`src/rtl/pyc_upsizer.sv`:
```
// Ready/valid width upsizer: packs RATIO narrow beats into one registered wide word,
// flushing a partial word early when a beat carries in_last.
module pyc_upsizer #(
    parameter  int IN_WIDTH = 8,
    parameter  int RATIO    = 4,
    localparam int CW       = $clog2(RATIO) + 1
) (
    input  logic                      clk,
    input  logic                      rst,
    input  logic                      in_valid,
    output logic                      in_ready,
    input  logic [IN_WIDTH-1:0]       in_data,
    input  logic                      in_last,
    output logic                      out_valid,
    input  logic                      out_ready,
    output logic [IN_WIDTH*RATIO-1:0] out_data,
    output logic [CW-1:0]             out_count,
    output logic                      out_last
);

    localparam int             OUT_W     = IN_WIDTH * RATIO;
    localparam logic [CW-1:0]  LAST_LANE = CW'(RATIO - 1);

    logic [CW-1:0]    fill;
    logic [OUT_W-1:0] word;
    logic             accept;
    logic             complete;

    // Only out_ready reaches in_ready combinationally; in_* never feeds back.
    assign in_ready = ~out_valid | out_ready;
    assign accept   = in_valid & in_ready;
    assign complete = accept & (in_last | (fill == LAST_LANE));

    generate
        if (RATIO > 1) begin : g_pack
            localparam int ACC_W = IN_WIDTH * (RATIO - 1);

            logic [ACC_W-1:0] acc;

            // Assembly stage: lanes at or above fill stay zero, so the completed
            // word needs no masking beyond dropping the new beat into lane fill.
            always_ff @(posedge clk) begin
                if (rst) begin
                    fill <= '0;
                    acc  <= '0;
                end else if (complete) begin
                    fill <= '0;
                    acc  <= '0;
                end else if (accept) begin
                    acc[fill*IN_WIDTH +: IN_WIDTH] <= in_data;
                    fill                           <= fill + CW'(1);
                end
            end

            always_comb begin
                word                           = '0;
                word[ACC_W-1:0]                = acc;
                word[fill*IN_WIDTH +: IN_WIDTH] = in_data;
            end
        end else begin : g_pass
            assign fill = '0;
            assign word = in_data;
        end
    endgenerate

    // Output stage: reload on a completing beat (also while draining), else drain.
    always_ff @(posedge clk) begin
        if (rst) begin
            out_valid <= 1'b0;
            out_data  <= '0;
            out_count <= '0;
            out_last  <= 1'b0;
        end else if (complete) begin
            out_valid <= 1'b1;
            out_data  <= word;
            out_count <= fill + CW'(1);
            out_last  <= in_last;
        end else if (out_ready) begin
            out_valid <= 1'b0;
        end
    end

endmodule
```
`config.mk`:
```
export PLATFORM = ihp-sg13g2
export DESIGN_NAME = pyc_upsizer
export DESIGN_NICKNAME = d
export VERILOG_FILES = /design/src/rtl/pyc_upsizer.sv
export SDC_FILE = /design/constraint.sdc
export NUM_CORES = 1
export LEC_CHECK = 0
export ABC_AREA = 1
export BUFFER_PORTS_ARGS = -buffer_cell sg13g2_buf_4
export CORE_UTILIZATION = 55
export DETAILED_ROUTE_END_ITERATION = 10
export PLACE_DENSITY = 0.79
export SLEW_MARGIN = 5
export SYNTH_ARGS = -nofsm -noshare
export SYNTH_HDL_FRONTEND = slang
export SYNTH_SLANG_ARGS = --single-unit
```
`constraint.sdc`:
```
create_clock -name clk -period 2.95 [get_ports clk]
set_input_delay 0.295 -clock clk [delete_from_list [all_inputs] [get_ports clk]]
set_output_delay 0.295 -clock clk [all_outputs]
set_load 0.01 [all_outputs]
```
# ---- Word level (Yosys, flattened, before mapping)
# Cells that the tools add are included.
dict set report word_totals {
  output_inout_bits 38
  reg_bits 64
  in_bits 13
  elab_cells 24
}
dict set report classes {
  addsub 2
  shifts 4
  eq_ne 1
  n_bitwise 5
  n_reduce_logical 2
  n_mux 4
}
# operator n
set op_table {}
lappend op_table {{6-bit negator with 34-bit output} 1}
lappend op_table {{8-bit by 34-bit variable shift with 24-bit output (first input constant)} 1}
lappend op_table {{8-bit by 34-bit variable shift with 32-bit output (first input constant)} 1}
lappend op_table {{8-bit by 34-bit variable part select with 24-bit output} 1}
lappend op_table {{8-bit by 34-bit variable part select with 32-bit output} 1}
lappend op_table {{32-bit bitwise mux} 1}
lappend op_table {{24-bit bitwise mux} 1}
lappend op_table {{3-bit by 1-bit adder with 3-bit output (second input constant)} 1}
lappend op_table {{3-bit by 2-bit equality test with 1-bit output (second input constant)} 1}
lappend op_table {{1-bit bitwise AND} 2}
lappend op_table {{1-bit two-way mux} 2}
lappend op_table {{1-bit bitwise OR} 2}
lappend op_table {{2-bit nonzero test} 1}
lappend op_table {{2-bit OR reduction} 1}
lappend op_table {{1-bit NOT} 1}

# ---- Longest topological paths before layout
# Gate-level depths: netlist of the first run.
dict set report logic_depth {
  word_depth 5
  mapped_depth 9
  ltp_nobuf 8
}

# ---- Least setup slack after synthesis of the first run
# No wires, ideal clock.
dict set report synth_path {
  kind {input port to flip-flop}
  from {input out_ready}
  to {register g_pack.acc[16]}
  stages 9
  setup_ns 0.123
  slack_ns 1.885
  required_ns 2.827
  arrival_ns 0.942
  path_buffers 2
  path_cell_list {inv_1 nand2_2 nand2_2 inv_2 nand2_1 buf_8 nand2_2 buf_8 a21oi_1}
}
dict set report synth_between {
  elab_chain_len 4
}
# item line_no
set synth_lines {}
lappend synth_lines {{start, declared} 15} ;# input logic out_ready,
lappend synth_lines {{1-bit bitwise OR (*)} 30} ;# assign in_ready = ~out_valid | out_ready;
lappend synth_lines {{net in_ready} 11} ;# output logic in_ready,
lappend synth_lines {{1-bit bitwise AND (*)} 31} ;# assign accept = in_valid & in_ready;
lappend synth_lines {{1-bit bitwise AND} 32} ;# assign complete = accept & (in_last | (fill == LAST_LANE));
lappend synth_lines {{2-bit OR reduction (no source line)} -}
lappend synth_lines {{end signal, assigned by index} 50} ;# acc[fill*IN_WIDTH +: IN_WIDTH] <= in_data;
lappend synth_lines {{end, declared} 38} ;# logic [ACC_W-1:0] acc;
# The timed path passes the listed nets; every way through them passes the cells marked *.
# A chain may end at the register's enable or synchronous reset.

# ---- Worst setup path after layout of the first run
dict set report layout_path {
  from {register fill[1]}
  to {register g_pack.acc[12]}
}
dict set report layout_between {
  elab_chain_len 4
  elab_cells_between_ends 8
  classes_between {add/sub: 1; eq/ne: 1; shift: 2; mux: 1; bitwise: 2; reduce/logical: 1}
}
# item line_no
set layout_lines {}
lappend layout_lines {{start, declared} 24} ;# logic [CW-1:0] fill;
lappend layout_lines {{start signal, assigned} 51} ;# fill <= fill + CW'(1);
lappend layout_lines {{branches (longest 4 deep; another with 6-bit negator with 34-bit output)} -}
# Parallel ways; which one is timed is not known.

==> results.py, run 1 <==
metrics = {
    "outcome": {
        "status": "finished with violations",
        "violations": "max-fanout violations",
    },
    "synth": {
        "netlist_area_um2": 6130,
        "syn_inst": 427,
        "postSynthAreaPerCell_um2": 14.4,
        "yosys_warnings": 1,
        "synth_cell_type_count": 19,
        "ys_ff_latch": 64,
        "synth-seq-area-share_pct": 51.1,
    },
    "route": {
        "vias": 2942,
        "drt_iter0_markers": 238,
        "antenna_left": 0,
        "post_drt_wl_per_cell_um": 20.0,
        "routed_wirelength_um": 11300,
        "drc": 0,
        "drtPass1Iterations": 4,
        "via_per_inst": 5.21,
    },
    "floorplan": {
        "pin_count": 51,
        "die_h_um": 141,
        "die_area_um2": 19800,
        "tap_cells": 0,
        "die_w_um": 141,
        "start_util_pct": 57.2,
        "coreArea_um2": 10700,
        "rows": 27,
    },
    "global_routing": {
        "grt_pass1_wl_um": 18600,
        "grt_overflow_total": 0,
        "antenna_found_initial": 0,
        "grt_max_degree": 17,
        "grt_pass1_vias": 3011,
        "grtUsageTotal_pct": 8.40,
    },
    "timing": {
        "tns_ns": 0,
        "max-slew-margin-rel_pct": 90.6,
        "clock_skew_ns": 0.00605,
        "finalHoldViolCount": 0,
        "drv_fanout": 1,
        "rsz0062_at_grt": "false",
        "period_needed_ns": 1.50,
        "drv_slew": 0,
        "max_freq_ghz": 0.668,
        "finalSetupViolCount": 0,
        "worstMarginPinSlew_ns": 0.235,
        "fin_crit_sh_pct": 50.8,
    },
    "clocking": {
        "path_clk_slew_ns": 0.03,
        "holdBufCountCts": 0,
        "htreeDepth": 4,
        "cts_root_buf": "buf_4",
        "cts_setup_buffers": 0,
        "ctsResizeCount": 0,
        "tritoncts": "done",
        "cts_max_path_buffers": 2,
        "cts.sinks": 64,
        "cts-buffers-inserted": 17,
        "insertion_delay_ns": 0.33,
    },
    "placement": {
        "hpwl_um": 8810,
        "gp_congestion": 0.506,
        "port_buffers": 50,
    },
    "critical_path": {
        "slowest_delay_ns": 0.28,
        "cp-start-kind": "flip-flop",
        "path_class": "flip-flop to flip-flop",
        "slowest_stage": "dfrbpq_1",
        "worstPathMaxFanout": 8,
        "r2r-end": "g_pack.acc[12]",
        "crit_buf_inv": 2,
        "reg2reg_slack_ns": 1.45,
        "crit_cells": 7,
        "r2r-start": "fill[1]",
        "end_kind": "flip-flop",
        "crit_family": "simple AND/OR/NAND/NOR gates",
        "crit_required_ns": 3.15,
        "worstRegToRegCells": 7,
        "path_cells": "nand3_1 > nand2_1 > nand2_1 > nand2_2 > buf_1 > buf_1 > a21oi_1",
        "arrival_ns": 1.70,
    },
    "layout": {
        "fillers": 548,
        "final_common_cell": "nand2_1",
        "seq_area_um2": 3140,
        "layout_common_cells": "nand2_1 (146), dfrbpq_1 (64), tiehi (64), nand3_1 (51), buf_4 (51)",
        "multiInputGateArea_um2": 2500,
        "drive_gt1_share_pct": 13.8,
        "layout.nets": 580,
        "syn2layout_area_growth_pct": 24.6,
        "diodes": 0,
    },
    "power": {
        "power_density_nw_per_um2": 275,
        "irDropWorstVdd_mv": 2.96,
        "total_power_mw": 2.10,
        "p_leak_nw": 230,
    },
    "worst_hold_path": {
        "min_from": "rst",
        "hold_depth": 2,
        "holdCritPathClass": "input pin to flip-flop",
        "hold_end": "out_valid",
    },
    "flow_run": {
        "cap_viol_max_count": 0,
    },
}
Yosys cell counts:
cell      number  share of area [%]
xnor2_1        2               0.47
nand2b_1      25                3.7
buf_2          4               0.59
buf_1          8               0.95
buf_8          6                2.3
o21ai_1        2               0.30
a21oi_2        1               0.24
buf_4          3               0.71
tiehi          1               0.12
nor2_1         6               0.71
nor2b_1       25                3.7
inv_1         38                3.4
dfrbpq_1      64                 51
nor2_2         3               0.53
nand2_1      146                 17
nand2_2        6                1.1
inv_2          1               0.12
nand3_1       51                7.5
a21oi_1       35                5.2
final cells by class:
type                            instances  area share (%)
Tie cell                               64            6.08
Timing Repair Buffer                   79            12.3
Multi-Input combinational cell        302            32.7
Clock buffer                           17            5.13
Inverter                               39            2.80
Sequential cell                        64            41.0
power by group:
group          internal (mW)  total, mW  switching, mW
logic                 0.0934      0.215          0.122
clock network          0.407      0.643          0.236
registers               1.23       1.24         0.0157
sequential cells by signal, indices dropped and copies added (netlist names):
signal      count
out_valid       1
fill            3
g_pack.acc     24
out_count       3
out_data       32
out_last        1
through the flow:
| step | instances | utilization, % | cell area [µm²] | setup WS, ns | hold slack (ns) |
|---|---|---|---|---|---|
| 2_1_floorplan | 490 | - | 6590 | 1.88 | 0.278 |
| 3_3_place_gp | 548 | 67.5 | 7250 | 1.50 | 0.291 |
| 3_5_place_dp | 548 | 67.5 | 7250 | 1.40 | 0.295 |
| 4_1_cts | 565 | 71.2 | 7640 | 1.46 | 0.0935 |
| 5_1_grt | 565 | 71.2 | 7640 | 1.28 | 0.0839 |
| 6_report | 565 | 71.2 | 7640 | 1.45 | 0.105 |
per-layer routing:
layer   GRT usage [%]  vias to the layer above  wire length [µm]
Metal2           22.2                     1259              5900
Metal1              -                     1598                 -
Metal3           12.6                       79              4760
Metal5              0                        -                70
Metal4              0                        6               575
how the worst max path moves through the flow:
stage / startpoint / end
6_report: fill[1] / g_pack.acc[12]
5_1_grt: fill[1] / g_pack.acc[14]
4_1_cts: fill[0] / g_pack.acc[14]
3_5_place_dp: out_ready / g_pack.acc[12]
3_3_place_gp: out_ready / g_pack.acc[13]
2_1_floorplan: out_ready / g_pack.acc[16]
cell families (layout without fill, tap and decap cells):
logic type      Yosys count  after routing  share of synthesized area [%]
xor+xnor                  2              2                          0.473
simple gates            262            262                           34.5
buf+inv                  60            135                           8.05
flops                    64             64                           51.1
compound gates           38             38                           5.71
other cells               1             64                          0.118
No activity file was read; power rests on OpenSTA's default activity.
==> run 2: changes to the inputs <==
Clock period 2.95 ns to 1.5 ns, I/O delays scaled along.
==> run 2 against run 1 <==
Net effect:
- the flow still finishes with violations (max-fanout violations)
- combinational power up 100%
- sequential share of layout area is 0.98 points lower
- flip-flop and latch count did not move
- worst setup slack lost 1.3 ns
- via count is 2.7% higher
- largest cell class unchanged
==> results.py, run 2 (same netlist as run 1, synthesis figures left out) <==
metrics = {
    "timing": {
        "worstMarginPinSlew_ns": 0.188,
        "max_freq_ghz": 0.756,
        "clock_skew_ns": 0.00347,
        "finalHoldViolCount": 0,
        "max-slew-margin-rel_pct": 92.5,
        "rsz0062_at_grt": "false",
        "fin_crit_sh_pct": 88.2,
        "tns_ns": 0,
        "finalSetupViolCount": 0,
        "drv_fanout": 1,
        "drv_slew": 0,
        "period_needed_ns": 1.32,
    },
    "global_routing": {
        "use_metal2_pct": 21.7,
        "grt_pass1_vias": 3007,
        "grt_overflow_total": 0,
        "grt_pass1_wl_um": 18600,
        "grtUsageTotal_pct": 8.38,
        "antenna_found_initial": 0,
        "grt_max_degree": 17,
        "metal4_usage_pct": 0,
        "grt_use_metal3_pct": 12.9,
        "top_usage_layer": "Metal2",
    },
    "placement": {
        "hpwl_um": 8680,
        "dpl.cell_count": 552,
        "post_dp_cell_area_um2": 7290,
        "port_buffers": 50,
        "gp_congestion": 0.507,
    },
    "clocking": {
        "cts-buffers-inserted": 17,
        "htreeDepth": 4,
        "cts_max_path_buffers": 2,
        "cts.sinks": 64,
        "tritoncts": "done",
        "cts_root_buf": "buf_4",
        "path_clk_slew_ns": 0.03,
        "insertion_delay_ns": 0.33,
        "ctsResizeCount": 0,
    },
    "critical_path": {
        "crit_family": "buffers and inverters",
        "end_kind": "flip-flop",
        "slowest_delay_ns": 0.38,
        "crit_buf_inv": 2,
        "worstPathMaxFanout": 8,
        "arrival_ns": 1.53,
        "crit_required_ns": 1.71,
        "crit_path_frequent_cell": "nand2_1",
        "cp-start-kind": "flip-flop",
        "slowest_stage": "dlygate4sd3_1",
        "path_cells": "nand3_1 > nand2_1 > nand2_1 > buf_1 > nand2_1 > a21oi_1 > dlygate4sd3_1",
        "path_class": "flip-flop to flip-flop",
    },
    "route": {
        "antenna_left": 0,
        "drt_iter0_markers": 190,
        "routed_wirelength_um": 11500,
        "post_drt_wl_per_cell_um": 19.9,
        "drtPass1Iterations": 4,
        "via_per_inst": 5.22,
        "vias": 3021,
        "wl_metal3_um": 4920,
        "drc": 0,
        "dr_wl_metal4_um": 420,
        "drt-metal2-wl_um": 6200,
    },
    "layout": {
        "utilization_pct": 72.9,
        "syn2layout_area_growth_pct": 27.6,
        "regMostFlops": "out_data",
        "diodes": 0,
        "reg_top3": "out_data (32), g_pack.acc (24)",
        "final_common_cell": "nand2_1",
        "fin_area_um2": 7830,
        "layout_common_cells": "nand2_1 (146), dfrbpq_1 (64), tiehi (64), buf_4 (52), nand3_1 (51)",
        "drive_gt1_share_pct": 14.2,
        "stdcell_count": 579,
        "layout.nets": 594,
        "largest_register_ffs": 32,
    },
    "power": {
        "p_leak_nw": 233,
        "total_power_mw": 4.15,
        "irDropWorstVdd_mv": 8.86,
        "power_density_nw_per_um2": 530,
    },
    "outcome": {
        "status": "finished with violations",
        "violations": "max-fanout violations",
    },
    "floorplan": {
        "die_area_um2": 19800,
        "rows": 27,
        "die_w_um": 141,
        "coreArea_um2": 10700,
        "pin_count": 51,
        "start_util_pct": 57.2,
        "tap_cells": 0,
        "die_h_um": 141,
    },
    "worst_hold_path": {
        "holdCritPathClass": "input pin to flip-flop",
    },
    "flow_run": {
        "cap_viol_max_count": 0,
    },
}
[run 2: cell type report]
cell class | instances | area (µm²)
Sequential cell | 64 | 3140
Fill cell | 487 | 2900
Multi-Input combinational cell | 302 | 2500
Timing Repair Buffer | 93 | 1120
Tie cell | 64 | 464
Clock buffer | 17 | 392
Inverter | 39 | 214
[run 2: stage by stage]
stage	setup slack (ns)	hold WS, ns
2_1_floorplan	0.530	0.264
3_3_place_gp	0.281	0.291
3_5_place_dp	0.213	0.292
4_1_cts	0.0488	0.00115
5_1_grt	0.0715	0.00110
6_report	0.177	0.0265
[run 2: what timing repair did]
item	in CTS	in global routing
setup buffers	0	2
endpoints found under the setup margin	0	1
hold endpoints to repair	6	2
hold buffers	6	2
[run 2: where the power goes]
group / internal [mW] / switching [mW] / total, mW
clock network: 0.801 / 0.462 / 1.26
logic: 0.197 / 0.242 / 0.439
registers: 2.42 / 0.0309 / 2.45
[run 2: worst register-to-register path, stage delays in order (launching register included)]
cell           delay (ns)
dfrbpq_1             0.26
nand3_1              0.13
nand2_1              0.07
nand2_1              0.10
buf_1                0.15
nand2_1              0.05
a21oi_1              0.06
dlygate4sd3_1        0.38
[run 2: final timing paths]
check        depth (start not counted)          from           end  slack, ns
max                                  7       fill[1]  out_data[30]       0.18
min                                  3    in_data[2]  out_data[26]       0.03
max reg2reg                          7       fill[1]  out_data[30]       0.18
min reg2reg                          2  out_data[24]  out_data[24]       0.31
[run 2: per-layer routing]
metal   share of wire, %  vias to the layer above
Metal1                 -                     1619
Metal2                54                     1325
Metal3                43                       77
Metal4               3.6                        0
Metal5                 0                        -
==> run 3: changes to the inputs <==
Settings changed: ABC_AREA 1 to default, CORE_UTILIZATION 55 to 52, PLACE_DENSITY 0.79 to 0.78, REMOVE_ABC_BUFFERS from default to 1.
Clock period 1.5 ns to 1.1 ns, I/O delays scaled along.
==> run 3 against run 2 <==
Net effect:
- the run ends with max-fanout violations, negative setup slack unresolved
- worst hold slack got worse by 0.0031 ns
- sequential power up 34%
- critical path depth rose by 2
- die area is 4.9% higher
- flip-flop and latch count did not move
- routed wire length is 25% higher
- utilization is 3.0 points higher
- worst setup slack lost 0.26 ns
- combinational power is 40% higher
- register-to-register slack worse by 0.26 ns
- via count rose by 10%
==> results.py, run 3 <==
metrics = {
    "floorplan": {
        "die_area_um2": 20700,
        "start_util_pct": 53.8,
        "tap_cells": 0,
        "die_h_um": 144,
        "rows": 28,
        "die_w_um": 144,
        "coreArea_um2": 11500,
        "pin_count": 51,
    },
    "critical_path": {
        "setup.worst_path.start": "out_valid",
        "end_kind": "flip-flop",
        "slowest_delay_ns": 0.19,
        "path_class": "flip-flop to flip-flop",
        "cp-start-kind": "flip-flop",
        "arrival_ns": 1.39,
        "worstPathMaxFanout": 7,
        "endpoint": "g_pack.acc[13]",
        "reg2reg_slack_ns": -0.08,
        "r2r-end": "g_pack.acc[13]",
        "r2r-start": "out_valid",
        "path_cells": "nor2b_2 > inv_8 > nand4_1 > buf_8 > buf_16 > nand2b_2 > buf_1 > buf_1 > a21oi_1",
        "slowest_stage": "nor2b_2",
        "crit_path_frequent_cell": "buf_1",
        "worstRegToRegCells": 9,
        "crit_required_ns": 1.31,
    },
    "global_routing": {
        "antenna_found_initial": 0,
        "grt_max_degree": 17,
        "grt_overflow_total": 0,
        "top_usage_layer": "Metal2",
        "use_metal2_pct": 24.8,
        "metal4_usage_pct": 0.565,
        "grt_use_metal3_pct": 13.9,
        "grtUsageTotal_pct": 9.47,
        "grt_pass1_vias": 3260,
        "grt_pass1_wl_um": 21600,
    },
    "route": {
        "antenna_left": 0,
        "via_per_inst": 6.19,
        "drt_iter0_markers": 261,
        "routed_wirelength_um": 14400,
        "drc": 0,
        "post_drt_wl_per_cell_um": 26.8,
        "vias": 3332,
        "drtPass1Iterations": 7,
    },
    "timing": {
        "worstMarginPinSlew_ns": 0.240,
        "setup_slack_ns": -0.0795,
        "fin_crit_sh_pct": 107,
        "finalHoldViolCount": 0,
        "drv_fanout": 1,
        "drv_slew": 0,
        "period_needed_ns": 1.18,
        "max_freq_ghz": 0.848,
        "clock_skew_ns": 0.00512,
        "max-slew-margin-rel_pct": 90.4,
        "rsz0062_at_grt": "true",
        "finalSetupViolCount": 35,
    },
    "placement": {
        "gp_congestion": 0.465,
        "port_buffers": 50,
        "dp_slack_ns": -0.0948,
        "hpwl_um": 10100,
        "dpl.cell_count": 497,
    },
    "layout": {
        "reg_top3": "out_data (32), g_pack.acc (24)",
        "stdcell_count": 538,
        "diodes": 0,
        "regMostFlops": "out_data",
        "syn2layout_area_growth_pct": 41.1,
        "layout.nets": 553,
        "largest_register_ffs": 32,
        "utilization_pct": 75.9,
        "final_common_cell": "tiehi",
        "drive_gt1_share_pct": 32.7,
        "layout_common_cells": "tiehi (64), buf_4 (61), dfrbpq_1 (61), buf_8 (35), buf_1 (34)",
    },
    "clocking": {
        "cts_max_path_buffers": 2,
        "tritoncts": "done",
        "path_clk_slew_ns": 0.03,
        "cts.sinks": 64,
        "cts-buffers-inserted": 17,
        "htreeDepth": 4,
        "insertion_delay_ns": 0.34,
        "cts_root_buf": "buf_4",
    },
    "synth": {
        "syn_inst": 352,
        "synth_ff_type": "dfrbpq_1",
        "yosys.cell_count.top_type": "dfrbpq_1",
        "synth_top_area_share_pct": 50.8,
        "ys_ff_latch": 64,
        "synth_cell_type_count": 33,
        "postSynthAreaPerCell_um2": 17.5,
        "ys_top_cells_by_area": "dfrbpq_1 (51%), a221oi_1 (6.3%), a21oi_1 (5.6%), o21ai_1 (4.6%), nand2_1 (4.0%)",
        "netlist_area_um2": 6170,
        "synth.largest_area_cell": "dfrbpq_1",
        "synth_common_cells": "dfrbpq_1 (64), a21oi_1 (38), nand2_1 (34)",
        "synth-seq-area-share_pct": 50.8,
        "yosys_warnings": 1,
    },
    "outcome": {
        "violations": "max-fanout violations, negative setup slack",
        "status": "finished with violations",
    },
    "power": {
        "irDropWorstVdd_mv": 8.67,
        "power_density_nw_per_um2": 647,
        "p_leak_nw": 248,
    },
    "flow_run": {
        "cap_viol_max_count": 0,
    },
    "worst_hold_path": {
        "holdCritPathClass": "input pin to flip-flop",
    },
}
-- run 3: cell count changes in the layout (fill, tap and decap cells not counted), sizes merged, moves of 4 or more --
cell / change
a221oi: +27
nand3: -41
nand2b: -22
nand2: -117
o21ai: +29
nor4: +4
and3: +8
nor2b: -6
inv: -32
nor2: +27
nor3: +22
or3: +9
buf: +42
-- run 3: how the worst min path moves through the flow --
stage	start	endpoint	depth (start not counted)
after detailed placement	rst	out_valid	2
after global routing	in_last	fill[0]	3
after CTS	in_last	fill[1]	3
after floorplan	rst	fill[0]	1
after global placement	rst	out_valid	2
final	in_last	fill[1]	3
-- run 3: kinds of logic (layout without fill, tap and decap cells) --
group,Yosys count,count (layout),share of synthesized area (%)
and+or+nand+nor,152,152,24.5
AOI/OAI and AO/OA,97,97,16.7
DFF,64,64,50.8
buffers and inverters,37,160,7.67
other,1,64,0.118
xor gates and xnor gates,1,1,0.235
-- run 3: critical path, delay by kind of cell (launching register included) --
family / cells / cell delay, ns
buffers and inverters: 5 / 0.44
AO/OA/AOI/OAI: 1 / 0.06
flip-flops: 1 / 0.18
AND/OR/NAND/NOR: 3 / 0.38
-- run 3: cell type report --
cell class,count,area (µm²)
Clock buffer,17,392
Fill cell,472,2770
Inverter,7,50.8
Multi-Input combinational cell,250,2720
Sequential cell,64,3140
Tie cell,64,464
Timing Repair Buffer,136,1950
-- run 3: report_power, final --
group	switching [mW]	total [mW]	internal, mW
Clock	0.639	1.73	1.09
Sequential	0.0347	3.29	3.26
Combinational	0.316	0.613	0.297
Total	0.990	5.64	4.65
-- run 3: layer usage --
metal / wire length [µm] / part of all wire [%] / vias up
Metal1: - / - / 1629
Metal4: 1040 / 7.2 / 10
Metal2: 7560 / 52 / 1513
Metal3: 5750 / 40 / 180
Metal5: 57 / 0.40 / -
-- run 3: metrics by stage --
| stage | setup TNS [ns] | power [mW] | cell area (µm²) | hold slack (ns) |
|---|---|---|---|---|
| 2_1_floorplan | -58.61 | 3.54 | 6210 | 0.163 |
| 3_3_place_gp | -0.109 | 3.82 | 7620 | 0.271 |
| 3_5_place_dp | -1.36 | 3.83 | 7620 | 0.275 |
| 4_1_cts | 0 | 5.59 | 8340 | 0.0244 |
| 5_1_grt | -1.97 | 5.82 | 8710 | 0.0280 |
| 6_report | -0.608 | 5.64 | 8710 | 0.0234 |
-- run 3: repair_timing --
item                                    4_1_cts  5_1_grt
hold buffers                                  9        0
endpoints found under the setup margin       55       56
setup buffers                                 6       12
pin swaps                                     8       29
endpoints found under the hold margin        11        0
gates resized for setup                      20       49
